[src/rtl/mem_port_arbiter_if.sv]
// Requester, RAM and status signals shared between the RAM port arbiter and its clients.
interface mem_port_arbiter_if #(
   parameter int ADDR_W = 32,
   parameter int MEM_AW = 9
);
   logic              a_req;
   logic              a_we;
   logic [ADDR_W-1:0] a_addr;
   logic [31:0]       a_wdata;
   logic              a_ack;
   logic              a_err;
   logic [31:0]       a_rdata;

   logic              b_req;
   logic              b_we;
   logic [ADDR_W-1:0] b_addr;
   logic [31:0]       b_wdata;
   logic              b_ack;
   logic              b_err;
   logic [31:0]       b_rdata;

   logic              mem_en;
   logic              mem_we;
   logic [MEM_AW-1:0] mem_addr;
   logic [31:0]       mem_wdata;
   logic [31:0]       mem_rdata;

   logic              busy;
   logic              grant;

   modport slave (
      input  a_req, a_we, a_addr, a_wdata, b_req, b_we, b_addr, b_wdata, mem_rdata,
      output a_ack, a_err, a_rdata, b_ack, b_err, b_rdata,
      output mem_en, mem_we, mem_addr, mem_wdata, busy, grant
   );

   modport master (
      output a_req, a_we, a_addr, a_wdata, b_req, b_we, b_addr, b_wdata, mem_rdata,
      input  a_ack, a_err, a_rdata, b_ack, b_err, b_rdata,
      input  mem_en, mem_we, mem_addr, mem_wdata, busy, grant
   );
endinterface

[src/rtl/mem_port_arbiter.sv]
// Two-port arbiter in front of a single-port RAM: one access at a time, range check,
// read-latency wait and a one-cycle acknowledge back to the winning port.
//
// state | meaning
// IDLE  | sample requests, pick a winner, latch its access
// ISSUE | RAM enabled for exactly one cycle
// WAIT  | counting down the RAM read latency
// ACK   | one-cycle ack (and err) to the winner
module mem_port_arbiter #(
   parameter int ADDR_W        = 32,
   parameter int MEM_AW        = 9,
   parameter int MEM_DEPTH     = 512,
   parameter int MEM_LATENCY   = 1,
   parameter int PRIORITY_MODE = 0
) (
   input logic               clk,
   input logic               rst_n,
   mem_port_arbiter_if.slave bus
);
   typedef enum logic [1:0] {IDLE, ISSUE, WAIT, ACK} state_t;

   state_t            state, state_nxt;
   logic              last_grant, last_grant_nxt;
   logic              we_q, we_nxt;
   logic [2:0]        cnt, cnt_nxt;
   logic              a_ack_q, a_ack_nxt, b_ack_q, b_ack_nxt;
   logic              a_err_q, a_err_nxt, b_err_q, b_err_nxt;
   logic [31:0]       a_rdata_q, a_rdata_nxt, b_rdata_q, b_rdata_nxt;
   logic              mem_en_q, mem_en_nxt, mem_we_q, mem_we_nxt;
   logic [MEM_AW-1:0] mem_addr_q, mem_addr_nxt;
   logic [31:0]       mem_wdata_q, mem_wdata_nxt;
   logic              busy_q, busy_nxt;

   logic              win;
   logic              win_we;
   logic [ADDR_W-1:0] win_addr;
   logic [31:0]       win_wdata;
   logic              win_bad;

   // Round-robin favours the port opposite the last grant; fixed mode always favours A.
   always_comb begin
      win = bus.b_req;
      if (bus.a_req && bus.b_req)
         win = (PRIORITY_MODE == 1) ? 1'b0 : ~last_grant;
      win_we    = win ? bus.b_we    : bus.a_we;
      win_addr  = win ? bus.b_addr  : bus.a_addr;
      win_wdata = win ? bus.b_wdata : bus.a_wdata;
      win_bad   = win_addr >= ADDR_W'(MEM_DEPTH);
   end

   always_comb begin
      state_nxt      = state;
      last_grant_nxt = last_grant;
      we_nxt         = we_q;
      cnt_nxt        = cnt;
      a_ack_nxt      = 1'b0;
      b_ack_nxt      = 1'b0;
      a_err_nxt      = 1'b0;
      b_err_nxt      = 1'b0;
      a_rdata_nxt    = a_rdata_q;
      b_rdata_nxt    = b_rdata_q;
      mem_en_nxt     = 1'b0;
      mem_we_nxt     = 1'b0;
      mem_addr_nxt   = mem_addr_q;
      mem_wdata_nxt  = mem_wdata_q;
      case (state)
         IDLE: begin
            if (bus.a_req || bus.b_req) begin
               last_grant_nxt = win;
               we_nxt         = win_we;
               if (win_bad) begin
                  // Out-of-range access never reaches the RAM.
                  state_nxt = ACK;
                  if (win) begin
                     b_ack_nxt = 1'b1;
                     b_err_nxt = 1'b1;
                     if (!win_we) b_rdata_nxt = '0;
                  end else begin
                     a_ack_nxt = 1'b1;
                     a_err_nxt = 1'b1;
                     if (!win_we) a_rdata_nxt = '0;
                  end
               end else begin
                  state_nxt     = ISSUE;
                  mem_en_nxt    = 1'b1;
                  mem_we_nxt    = win_we;
                  mem_addr_nxt  = win_addr[MEM_AW-1:0];
                  mem_wdata_nxt = win_wdata;
               end
            end
         end
         ISSUE: begin
            if (we_q) begin
               state_nxt = ACK;
               a_ack_nxt = ~last_grant;
               b_ack_nxt = last_grant;
            end else begin
               state_nxt = WAIT;
               cnt_nxt   = 3'(MEM_LATENCY);
            end
         end
         WAIT: begin
            if (cnt == 3'd1) begin
               state_nxt = ACK;
               a_ack_nxt = ~last_grant;
               b_ack_nxt = last_grant;
               if (last_grant) b_rdata_nxt = bus.mem_rdata;
               else            a_rdata_nxt = bus.mem_rdata;
            end else begin
               cnt_nxt = cnt - 3'd1;
            end
         end
         ACK:     state_nxt = IDLE;
         default: state_nxt = IDLE;
      endcase
      busy_nxt = (state_nxt != IDLE);
   end

   always_ff @(posedge clk or negedge rst_n) begin
      if (!rst_n) begin
         state       <= IDLE;
         last_grant  <= 1'b1;
         we_q        <= 1'b0;
         cnt         <= '0;
         a_ack_q     <= 1'b0;
         b_ack_q     <= 1'b0;
         a_err_q     <= 1'b0;
         b_err_q     <= 1'b0;
         a_rdata_q   <= '0;
         b_rdata_q   <= '0;
         mem_en_q    <= 1'b0;
         mem_we_q    <= 1'b0;
         mem_addr_q  <= '0;
         mem_wdata_q <= '0;
         busy_q      <= 1'b0;
      end else begin
         state       <= state_nxt;
         last_grant  <= last_grant_nxt;
         we_q        <= we_nxt;
         cnt         <= cnt_nxt;
         a_ack_q     <= a_ack_nxt;
         b_ack_q     <= b_ack_nxt;
         a_err_q     <= a_err_nxt;
         b_err_q     <= b_err_nxt;
         a_rdata_q   <= a_rdata_nxt;
         b_rdata_q   <= b_rdata_nxt;
         mem_en_q    <= mem_en_nxt;
         mem_we_q    <= mem_we_nxt;
         mem_addr_q  <= mem_addr_nxt;
         mem_wdata_q <= mem_wdata_nxt;
         busy_q      <= busy_nxt;
      end
   end

   assign bus.a_ack     = a_ack_q;
   assign bus.b_ack     = b_ack_q;
   assign bus.a_err     = a_err_q;
   assign bus.b_err     = b_err_q;
   assign bus.a_rdata   = a_rdata_q;
   assign bus.b_rdata   = b_rdata_q;
   assign bus.mem_en    = mem_en_q;
   assign bus.mem_we    = mem_we_q;
   assign bus.mem_addr  = mem_addr_q;
   assign bus.mem_wdata = mem_wdata_q;
   assign bus.busy      = busy_q;
   assign bus.grant     = last_grant;
endmodule
[src/flat_wrapper.sv]
// flat-port wrapper written by rule: the top's interface ports become plain ports
module mem_port_arbiter_flat 
#(
   parameter int ADDR_W        = 32,
   parameter int MEM_AW        = 9,
   parameter int MEM_DEPTH     = 512,
   parameter int MEM_LATENCY   = 1,
   parameter int PRIORITY_MODE = 0
)
  (clk, rst_n, bus_a_req, bus_a_we, bus_a_addr, bus_a_wdata, bus_b_req, bus_b_we, bus_b_addr, bus_b_wdata, bus_mem_rdata, bus_a_ack, bus_a_err, bus_a_rdata, bus_b_ack, bus_b_err, bus_b_rdata, bus_mem_en, bus_mem_we, bus_mem_addr, bus_mem_wdata, bus_busy, bus_grant);
  mem_port_arbiter_if #(.ADDR_W(ADDR_W), .MEM_AW(MEM_AW)) bus_i ();
  input logic clk;
  input logic rst_n;
  input wire logic [$bits(bus_i.a_req)-1:0] bus_a_req;
  input wire logic [$bits(bus_i.a_we)-1:0] bus_a_we;
  input wire logic [$bits(bus_i.a_addr)-1:0] bus_a_addr;
  input wire logic [$bits(bus_i.a_wdata)-1:0] bus_a_wdata;
  input wire logic [$bits(bus_i.b_req)-1:0] bus_b_req;
  input wire logic [$bits(bus_i.b_we)-1:0] bus_b_we;
  input wire logic [$bits(bus_i.b_addr)-1:0] bus_b_addr;
  input wire logic [$bits(bus_i.b_wdata)-1:0] bus_b_wdata;
  input wire logic [$bits(bus_i.mem_rdata)-1:0] bus_mem_rdata;
  output wire logic [$bits(bus_i.a_ack)-1:0] bus_a_ack;
  output wire logic [$bits(bus_i.a_err)-1:0] bus_a_err;
  output wire logic [$bits(bus_i.a_rdata)-1:0] bus_a_rdata;
  output wire logic [$bits(bus_i.b_ack)-1:0] bus_b_ack;
  output wire logic [$bits(bus_i.b_err)-1:0] bus_b_err;
  output wire logic [$bits(bus_i.b_rdata)-1:0] bus_b_rdata;
  output wire logic [$bits(bus_i.mem_en)-1:0] bus_mem_en;
  output wire logic [$bits(bus_i.mem_we)-1:0] bus_mem_we;
  output wire logic [$bits(bus_i.mem_addr)-1:0] bus_mem_addr;
  output wire logic [$bits(bus_i.mem_wdata)-1:0] bus_mem_wdata;
  output wire logic [$bits(bus_i.busy)-1:0] bus_busy;
  output wire logic [$bits(bus_i.grant)-1:0] bus_grant;
  assign bus_i.a_req = bus_a_req;
  assign bus_i.a_we = bus_a_we;
  assign bus_i.a_addr = bus_a_addr;
  assign bus_i.a_wdata = bus_a_wdata;
  assign bus_i.b_req = bus_b_req;
  assign bus_i.b_we = bus_b_we;
  assign bus_i.b_addr = bus_b_addr;
  assign bus_i.b_wdata = bus_b_wdata;
  assign bus_i.mem_rdata = bus_mem_rdata;
  assign bus_a_ack = bus_i.a_ack;
  assign bus_a_err = bus_i.a_err;
  assign bus_a_rdata = bus_i.a_rdata;
  assign bus_b_ack = bus_i.b_ack;
  assign bus_b_err = bus_i.b_err;
  assign bus_b_rdata = bus_i.b_rdata;
  assign bus_mem_en = bus_i.mem_en;
  assign bus_mem_we = bus_i.mem_we;
  assign bus_mem_addr = bus_i.mem_addr;
  assign bus_mem_wdata = bus_i.mem_wdata;
  assign bus_busy = bus_i.busy;
  assign bus_grant = bus_i.grant;
  mem_port_arbiter #(.ADDR_W(ADDR_W), .MEM_AW(MEM_AW), .MEM_DEPTH(MEM_DEPTH), .MEM_LATENCY(MEM_LATENCY), .PRIORITY_MODE(PRIORITY_MODE)) u_core (.clk(clk), .rst_n(rst_n), .bus(bus_i));
endmodule
[config.mk]
export PLATFORM = asap7
export DESIGN_NAME = mem_port_arbiter_flat
export DESIGN_NICKNAME = d
export VERILOG_FILES = /design/src/rtl/mem_port_arbiter_if.sv /design/src/rtl/mem_port_arbiter.sv /design/src/flat_wrapper.sv
export SDC_FILE = /design/constraint.sdc
export NUM_CORES = 1
export LEC_CHECK = 0
export BUFFER_PORTS_ARGS = -buffer_cell BUFx2_ASAP7_75t_R
export CAP_MARGIN = 20
export CORE_AREA = 1 1 14.5 14.7
export CORNER = WC
export CTS_CLUSTER_DIAMETER = 40
export DETAILED_ROUTE_END_ITERATION = 10
export DIE_AREA = 0 0 15.5 15.7
export GPL_TIMING_DRIVEN = 0
export PLACE_DENSITY = 0.8
export SETUP_SLACK_MARGIN = 40.0
export SLEW_MARGIN = 20
export SYNTH_ARGS = -nofsm -noshare
export SYNTH_HDL_FRONTEND = slang
export SYNTH_SLANG_ARGS = --single-unit
[constraint.sdc]
# times in ps, capacitances in fF
create_clock -name clk -period 620 [get_ports clk]
set_clock_uncertainty 5 [all_clocks]
set_input_delay 93 -clock clk [delete_from_list [all_inputs] [get_ports clk]]
set_output_delay 93 -clock clk [all_outputs]
set_load 5 [all_outputs]
==> impl_metrics.env, run 1 <==
export IMPL_first_pass_iters=4
export IMPL_areaGrowthSynthToFinish_pct=38.9
export IMPL_slew_limit_headroom_pct=44.8
export IMPL_die_y_um=15.7
export IMPL_die_w_um=15.5
export IMPL_grt_use_m3_pct=21.7
export IMPL_hpwlAfterDp_um=1810
export IMPL_critical_path_cell_chain="BUFx2 -> OA21x2 -> BUFx2 -> OR4x1 -> AND4x2 -> OAI21x1 -> BUFx6f -> AO32x1 -> BUFx3"
export IMPL_critPathKind="flop to flop"
export IMPL_power_density_nw_per_um2=7340
export IMPL_clk_latency_ps=123
export IMPL_hold_path_class="input pin to asynchronous set/reset pin"
export IMPL_finalCritPeriodShare_pct=88.3
export IMPL_grt_ovfl_total=0
export IMPL_ys_warn_count=1
export IMPL_rows=50
export IMPL_grt_pass1_wl_um=3530
export IMPL_cts_num_sinks=119
export IMPL_final_setup_viol_count=0
export IMPL_clkPwrFrac_pct=21.4
export IMPL_cp_start_kind="flop"
export IMPL_cp_slowest_cell="DFFASRHQNx1"
export IMPL_synthFlopType="DFFASRHQNx1"
export IMPL_via_count=7399
export IMPL_drtIter0Drc=241
export IMPL_grt_total_usage_pct=11.4
export IMPL_ant_nets=0
export IMPL_rsz0062_at_grt="false"
export IMPL_ir_drop_uv=3080
export IMPL_internal_power_uw=556
export IMPL_async_flop_share_pct=100
export IMPL_top_usage_layer="M2"
export IMPL_final_layout_size_suffix_gt1_share_pct=50.7
export IMPL_design_core_area_um2=182
export IMPL_clockBufferDepth=2
export IMPL_tns_ps=0
export IMPL_numCtsBuffers=17
export IMPL_tightestPinTransition_ps=177
export IMPL_switchingPower_uw=367
export IMPL_dieArea_um2=243
export IMPL_power_leakage_uw=1.42
export IMPL_grt_pass1_vias=7266
export IMPL_start_util_pct=50.0
export IMPL_antenna_cells=0
export IMPL_place_congestion=0.636
export IMPL_slew_viol_final=0
export IMPL_hold_slack_ps=9.42
export IMPL_synthCells=668
export IMPL_cp_data_required_time_ps=705
export IMPL_crit_buf_inv=4
export IMPL_cap_violations=0
export IMPL_pin_count=279
export IMPL_cp_common_cell="BUFx2"
export IMPL_endpoint_kind="flop"
export IMPL_grt_max_degree=48
export IMPL_cts_resized=0
export IMPL_min_period_ps=547
export IMPL_wirelength_um=2250
export IMPL_cp_max_fo=10
export IMPL_viasPerCell=6.13
export IMPL_final_hold_viol_count=0
export IMPL_fin_nets=1260
export IMPL_ys_types=30
export IMPL_cpPeakStageDelay_ps=84
export IMPL_synth_seq_area_share_pct=49.7
export IMPL_pwr_share_seq_pct=24.9
export IMPL_clk_pin_slew_ps=22
export IMPL_post_cts_setup_buffers=0
export IMPL_max_freq_mhz=1830
export IMPL_root_buffer="BUFx4"
export IMPL_cts_tree="done"
export IMPL_gr_usage_m2_pct=22.6
export IMPL_synth_area_um2=90.7
export IMPL_status="finished, final reports clean"
export IMPL_critPathTopFamily="buffers and inverters"
export IMPL_h_tree_depth=4
export IMPL_fin_area_um2=126
export IMPL_portBuffers=278
export IMPL_switching_share_pct=39.7
export IMPL_crit_arrival_ps=632
export IMPL_dpl_cell_area_um2=120
export IMPL_pwr_share_comb_pct=53.7
export IMPL_avgSynthCellArea_um2=0.136
export IMPL_wl_per_cell_um=1.87
export IMPL_drc_errors=0
export IMPL_yosys_register_bits=119
export IMPL_use_m4_pct=7.79
[cell usage in the layout, fill, tap and decap left out, types with 2 or more instances in the layout]
cell type    synthesis  routed
INVx5                0       5
NOR2x1              33      33
BUFx6f               3       4
INVx1              122     122
OA21x2              45      45
TIEHIx1              1     119
OR4x1               10      10
AND2x2              45      45
NAND2x1              5       5
AO32x1              60      60
AO21x1              51      51
AOI21x1              2       2
BUFx10               0      20
DFFASRHQNx1        119     119
BUFx3               35      36
INVx4                0       3
AO22x1               8       8
OR3x1                2       2
BUFx2               62     347
OAI21x1              2       2
AND3x1               5       5
OA211x2              2       2
OR5x1                4       4
INVx3                0       2
OR2x2               43      43
[cell type report]
cell class              count  area (µm²)
multi-input cells         325        32.1
well taps                 100        2.92
repair buffers            289        21.8
plain buffers             100        8.02
tie cells                 119        5.21
clock inverters            11        1.24
inverters                 123        5.39
fillers                   981        55.5
clock buffers              21        4.18
flip-flops and latches    119        45.1
[layer usage]
metal  part of all wire, %  wire, µm  vias to the layer above
M7                       0         0                        -
M1                       -         -                     2875
M4                      17       383                      115
M5                     4.9       111                        0
M3                      45      1020                      599
M6                       0         0                        0
M2                      33       736                     3810
[state kept, by name (all words and copies together), names as in the netlist, 2 cells and up]
register / cells
u_core.bus.a_rdata: 32
u_core.bus.mem_wdata: 32
u_core.bus.mem_addr: 9
u_core.state: 2
u_core.bus.b_rdata: 32
u_core.cnt: 3
[path summary, 6_finish.rpt]
check                                         start                        to  slack [ps]  cells past startpoint
setup / recovery                   u_core.bus.grant    u_core.bus.a_rdata[24]          73                      9
hold / removal                                rst_n     u_core.bus.a_rdata[1]           9                      3
setup reg to reg                   u_core.bus.grant    u_core.bus.a_rdata[24]          73                      9
hold reg to reg            u_core.bus.mem_wdata[18]  u_core.bus.mem_wdata[18]         101                      2
max in group asynchronous                     rst_n     u_core.bus.b_rdata[9]         508                      3
min in group clk                  bus_mem_rdata[14]    u_core.bus.a_rdata[14]          22                      3
[synth_stat cells, types with 3 or more instances]
master	number	area [µm²]
INVx1	122	5.34
DFFASRHQNx1	119	45.1
BUFx2	62	4.52
AO32x1	60	7.00
AO21x1	51	4.46
AND2x2	45	3.94
OA21x2	45	4.59
OR2x2	43	3.76
BUFx3	35	3.06
NOR2x1	33	2.89
OR4x1	10	1.02
AO22x1	8	1.05
AND3x1	5	0.437
NAND2x1	5	0.437
OR5x1	4	0.467
BUFx6f	3	0.437
[power groups by stage]
stage	Clock [µW]	Sequential (µW)	Combinational (µW)
2_1_floorplan	0	230	390
3_3_place_gp	0	232	490
3_5_place_dp	0	233	496
4_1_cts	199	230	498
5_1_grt	206	233	519
6_report	197	230	497
[worst reg2reg max path, stage delays in order (launching register included)]
cell         delay [ps]
DFFASRHQNx1          84
BUFx2                49
OA21x2               41
BUFx2                45
OR4x1                74
AND4x2               48
OAI21x1              53
BUFx6f               48
AO32x1               42
BUFx3                26
[stage by stage]
step	std cells	worst slack, ps	utilization, %	total power, µW
2_1_floorplan	786	110	-	620
3_3_place_gp	1164	37.8	65.6	723
3_5_place_dp	1166	37.3	66.0	729
4_1_cts	1207	78.1	69.4	927
5_1_grt	1207	57.7	69.4	957
6_report	1207	72.7	69.4	924
[cell families after synthesis]
kind of cell | Yosys count | synth area share (%)
compound gates | 173 | 20.2
flops | 119 | 49.7
buf+inv | 223 | 14.8
simple gates | 152 | 15.2
other cells | 1 | 0.0482
[timing repair]
item / 4_1_cts / 5_1_grt
hold buffers: 9 / 0
endpoints found under the hold margin: 45 / 0
endpoints found under the setup margin: 0 / 0
Power figures use the tool's default switching activity.
==> inputs of run 2 (changes only) <==
--- a/config.mk
+++ b/config.mk
@@ -9,6 +9,7 @@
 export CAP_MARGIN = 20
 export CORE_AREA = 1 1 14.5 14.7
 export CORNER = WC
+export CTS_BUF_LIST = BUFx16f_ASAP7_75t_R
 export CTS_CLUSTER_DIAMETER = 40
 export DETAILED_ROUTE_END_ITERATION = 10
 export DIE_AREA = 0 0 15.5 15.7
==> constraint.sdc (replaced) <==
# times in ps, capacitances in fF
create_clock -name clk -period 620 [get_ports clk]
set_clock_uncertainty 5 [all_clocks]
set_input_delay 93 -clock clk [delete_from_list [all_inputs] [get_ports clk]]
set_output_delay 93 -clock clk [all_outputs]
set_load 10 [all_outputs]
==> impl_metrics.env, run 2 (synthesized netlist as in run 1, its figures left out) <==
export IMPL_status="finished, final reports clean"
export IMPL_grt_ovfl_total=0
export IMPL_drtIter0Drc=237
export IMPL_grt_total_usage_pct=11.3
export IMPL_p_total_uw=1050
export IMPL_die_y_um=15.7
export IMPL_place_congestion=0.636
export IMPL_crit_arrival_ps=594
export IMPL_fin_area_um2=127
export IMPL_rr_worst_depth=9
export IMPL_nFillCells=973
export IMPL_via_count=7408
export IMPL_pin_count=279
export IMPL_antenna_cells=0
export IMPL_cp_max_fo=10
export IMPL_slew_limit_headroom_pct=60.3
export IMPL_final_hold_viol_count=0
export IMPL_min_period_ps=553
export IMPL_design_core_area_um2=182
export IMPL_final_layout_size_suffix_gt1_share_pct=50.3
export IMPL_ant_nets=0
export IMPL_grt_max_degree=48
export IMPL_dpl_cell_area_um2=120
export IMPL_portBuffers=278
export IMPL_clk_pin_slew_ps=16
export IMPL_cts_resized=0
export IMPL_power_density_nw_per_um2=8320
export IMPL_root_buffer="BUFx16f"
export IMPL_reg2reg_slack_ps=67
export IMPL_rows=50
export IMPL_rsz0062_at_grt="false"
export IMPL_hold_path_class="input pin to asynchronous set/reset pin"
export IMPL_tns_ps=0
export IMPL_clockBufferDepth=2
export IMPL_cap_violations=0
export IMPL_final_common_cell="BUFx2"
export IMPL_critPathKind="flop to flop"
export IMPL_areaGrowthSynthToFinish_pct=39.8
export IMPL_grt_pass1_vias=7248
export IMPL_numCtsBuffers=17
export IMPL_ir_drop_uv=3490
export IMPL_cts_num_sinks=119
export IMPL_cp_data_required_time_ps=660
export IMPL_wl_per_cell_um=1.88
export IMPL_max_freq_mhz=1810
export IMPL_cts_hold_buffers=0
export IMPL_dieArea_um2=243
export IMPL_grt_pass1_wl_um=3500
export IMPL_final_cell_mix="BUFx2, INVx1, DFFASRHQNx1, TIEHIx1, AO32x1"
export IMPL_first_pass_iters=4
export IMPL_cp_start_kind="flop"
export IMPL_tightestPinTransition_ps=127
export IMPL_clk_latency_ps=86
export IMPL_fin_nets=1251
export IMPL_drc_errors=0
export IMPL_endpoint_kind="flop"
export IMPL_cts_tree="done"
export IMPL_slew_viol_final=0
export IMPL_final_setup_viol_count=0
export IMPL_post_cts_setup_buffers=0
export IMPL_viasPerCell=6.18
export IMPL_finalCritPeriodShare_pct=89.2
export IMPL_h_tree_depth=4
export IMPL_hpwlAfterDp_um=1810
export IMPL_power_leakage_uw=1.45
export IMPL_start_util_pct=50.0
export IMPL_wirelength_um=2250
export IMPL_die_w_um=15.5
## run 2: layout make-up
class                           count  area, µm²  area share, %
Timing Repair Buffer              280       21.1           16.6
Buffer                            100       8.02           6.32
Clock inverter                     15       1.47           1.16
Sequential cell                   119       45.1           35.6
Tap cell                          100       2.92           2.30
Inverter                          123       5.39           4.25
Tie cell                          119       5.21           4.10
Multi-Input combinational cell    325       32.1           25.4
Clock buffer                       17       5.45           4.30
## run 2: worst paths after layout
| path | startpoint | end |
|---|---|---|
| max | u_core.bus.grant | u_core.bus.a_rdata[13] |
| min | rst_n | u_core.bus.a_rdata[27] |
| max reg2reg | u_core.bus.grant | u_core.bus.a_rdata[13] |
| min reg2reg | u_core.bus.mem_wdata[18] | u_core.bus.mem_wdata[18] |
| max in group asynchronous | rst_n | u_core.bus.grant |
| min in group clk | bus_mem_rdata[27] | u_core.bus.b_rdata[27] |
## run 2: report_power, final
| part | internal, µW | switching (µW) |
|---|---|---|
| Clock | 156 | 90.5 |
| Combinational | 232 | 345 |
| Sequential | 207 | 24.1 |
| Total | 594 | 459 |
## run 2: per-layer routing
metal,vias up,track usage (%),wire (µm)
M1,2857,-,-
M2,3862,22.3,726
M3,576,21.6,1020
M4,113,7.63,383
M5,0,4.07,113
M6,0,0,0
M7,-,0,0
## run 2: through the flow
stage,util (%),std cells,hold WS [ps],setup slack [ps]
after global routing,69.9,1198,6.14,51.1
final,69.9,1198,8.59,66.8
after detailed placement,66.0,1166,100,37.3
after floorplan,-,786,45.2,109
after global placement,65.6,1164,100,37.8
after CTS,69.9,1198,11.3,75.7
## run 2: critical path: stages (launching register included)
cell,delay (ps)
DFFASRHQNx1,82
BUFx2,49
OA21x2,41
BUFx2,46
OR4x1,72
AND4x2,47
OAI21x1,52
BUFx6f,48
AO32x1,39
BUFx3,26
==> inputs of run 3 (changes only) <==
--- a/config.mk
+++ b/config.mk
@@ -7,14 +7,14 @@
 export LEC_CHECK = 0
 export BUFFER_PORTS_ARGS = -buffer_cell BUFx2_ASAP7_75t_R
 export CAP_MARGIN = 20
-export CORE_AREA = 1 1 14.5 14.7
+export CORE_AREA = 1 1 15.2 15.4
 export CORNER = WC
 export CTS_BUF_LIST = BUFx16f_ASAP7_75t_R
 export CTS_CLUSTER_DIAMETER = 40
 export DETAILED_ROUTE_END_ITERATION = 10
-export DIE_AREA = 0 0 15.5 15.7
+export DIE_AREA = 0 0 16.2 16.4
 export GPL_TIMING_DRIVEN = 0
-export PLACE_DENSITY = 0.8
+export PLACE_DENSITY = 0.76
 export SETUP_SLACK_MARGIN = 40.0
 export SLEW_MARGIN = 20
 export SYNTH_ARGS = -nofsm -noshare
==> constraint.sdc (replaced) <==
# times in ps, capacitances in fF
create_clock -name clk -period 490 [get_ports clk]
set_clock_uncertainty 5 [all_clocks]
set_input_delay 73.5 -clock clk [delete_from_list [all_inputs] [get_ports clk]]
set_output_delay 73.5 -clock clk [all_outputs]
set_load 10 [all_outputs]
==> impl_metrics.env, run 3 (synthesized netlist as in run 1, its figures left out) <==
export IMPL_status="finished, violations left"
export IMPL_violations="setup timing"
export IMPL_slew_viol_final=0
export IMPL_grt_pass1_wl_um=3740
export IMPL_portBuffers=278
export IMPL_endpoint_kind="flop"
export IMPL_grt_total_usage_pct=11.2
export IMPL_rows=53
export IMPL_cts_tree="done"
export IMPL_final_hold_viol_count=0
export IMPL_rr_worst_depth=10
export IMPL_grt_pass1_vias=7512
export IMPL_power_leakage_uw=1.62
export IMPL_wl_per_cell_um=1.97
export IMPL_die_w_um=16.2
export IMPL_crit_arrival_ps=533
export IMPL_rsz0062_at_grt="true"
export IMPL_min_period_ps=491
export IMPL_final_layout_size_suffix_gt1_share_pct=52.5
export IMPL_via_count=7672
export IMPL_design_core_area_um2=202
export IMPL_wirelength_um=2430
export IMPL_final_common_cell="BUFx2"
export IMPL_first_pass_iters=4
export IMPL_ant_nets=0
export IMPL_place_ws_ps=-59.7
export IMPL_tightestPinTransition_ps=109
export IMPL_rr_endpoint="u_core.bus.a_rdata[14]"
export IMPL_cp_max_fo=7
export IMPL_clk_pin_slew_ps=15
export IMPL_clockBufferDepth=2
export IMPL_worstReg2RegStart="u_core.bus.grant"
export IMPL_cap_violations=0
export IMPL_multiInputGateArea_um2=32.3
export IMPL_root_buffer="BUFx16f"
export IMPL_power_density_nw_per_um2=10700
export IMPL_h_tree_depth=4
export IMPL_reg2reg_slack_ps=-0.7
export IMPL_hpwlAfterDp_um=1860
export IMPL_viasPerCell=6.22
export IMPL_cp_start_kind="flop"
export IMPL_die_y_um=16.4
export IMPL_grt_max_degree=54
export IMPL_areaGrowthSynthToFinish_pct=45.8
export IMPL_final_seq_area_um2=45.1
export IMPL_fin_nets=1281
export IMPL_final_setup_viol_count=1
export IMPL_fin_util_pct=65.3
export IMPL_final_cell_mix="BUFx2, INVx1, DFFASRHQNx1, TIEHIx1, BUFx3"
export IMPL_start_util_pct=44.8
export IMPL_pin_count=279
export IMPL_grt_ovfl_total=0
export IMPL_max_freq_mhz=2040
export IMPL_nFillCells=1115
export IMPL_cts_num_sinks=119
export IMPL_hold_path_class="input pin to asynchronous set/reset pin"
export IMPL_antenna_cells=0
export IMPL_clk_latency_ps=81
export IMPL_numCtsBuffers=17
export IMPL_place_congestion=0.625
export IMPL_slew_limit_headroom_pct=65.9
export IMPL_finalCritPeriodShare_pct=100
export IMPL_setup_ws_ps=-0.732
export IMPL_critPathKind="flop to flop"
export IMPL_dieArea_um2=266
export IMPL_drc_errors=0
export IMPL_drtIter0Drc=173
export IMPL_cp_data_required_time_ps=532
export IMPL_ir_drop_uv=4620
[run 3: changes by cell type in the layout (fill, tap and decap cells not counted), moves of 2 or more]
| cell | change |
|---|---|
| BUFx4f | +3 |
| INVx5 | -4 |
| AO22x1 | -7 |
| BUFx12f | +4 |
| BUFx3 | +30 |
| BUFx2 | -31 |
| BUFx6f | +23 |
| INVx1 | -2 |
| AO22x2 | +7 |
| INVx2 | +4 |
| INVx4 | +2 |
[run 3: area by class of cell]
cell class / count / share of cell area (%)
inverters: 123 / 4.12
well taps: 106 / 2.34
multi-input cells: 325 / 24.4
flip-flops and latches: 119 / 34.1
clock inverters: 15 / 0.849
repair buffers: 310 / 18.6
tie cells: 119 / 3.94
plain buffers: 100 / 7.49
clock buffers: 17 / 4.12
[run 3: worst max path at each step]
stage,start,end,slack (ps)
3_5_place_dp,bus_b_addr[23],u_core.bus.a_rdata[14],-60
5_1_grt,u_core.bus.grant,u_core.bus.a_rdata[14],-15
2_1_floorplan,bus_b_addr[23],u_core.bus.a_rdata[10],12
3_3_place_gp,rst_n,u_core.bus.grant,-74
4_1_cts,u_core.bus.grant,u_core.bus.a_rdata[14],-5
6_report,u_core.bus.grant,u_core.bus.a_rdata[14],-0.7
[run 3: per-layer routing]
metal | wire (µm) | GRT usage (%) | share of wire [%]
M2 | 792 | 23.2 | 33
M3 | 1120 | 21.6 | 46
M4 | 430 | 7.55 | 18
M5 | 84 | 2.87 | 3.5
M6 | 1 | 0 | 0.041
M7 | 0 | 0 | 0
[run 3: metrics by stage]
step                setup TNS (ps)  hold slack [ps]  instance area (µm²)  total power, µW  cells
global placement             -4962              100                  120             1040   1170
detailed placement           -4618             73.8                  121             1050   1172
CTS                           -101             12.9                  132             1400   1231
floorplan                        0             25.7                 96.5              908    786
finish                      -0.732             14.6                  132             1410   1234
global route                  -786             11.6                  132             1460   1234
[run 3: worst max-delay path: stages, from the launching register on]
cell	delay [ps]
DFFASRHQNx1	83
BUFx3	37
OA21x2	38
BUFx6f	28
OR4x1	61
AND4x2	44
OAI21x1	24
BUFx6f	39
BUFx6f	31
AO32x1	37
BUFx3	26
[run 3: power by group]
part | leakage (µW) | switching [µW] | internal (µW)
logic | 1.24 | 455 | 356
clock network | 0.137 | 111 | 194
registers | 0.242 | 30.3 | 262
[run 3: repair_timing]
| action | 4_1_cts | 5_1_grt |
|---|---|---|
| cloned | 9 | 1 |
| hold buffers | 1 | 0 |
| endpoints found under the setup margin | 107 | 106 |
| endpoints found under the hold margin | 17 | 0 |
| pin swaps | 48 | 21 |
| gates resized for setup | 64 | 8 |
| setup buffers | 17 | 2 |
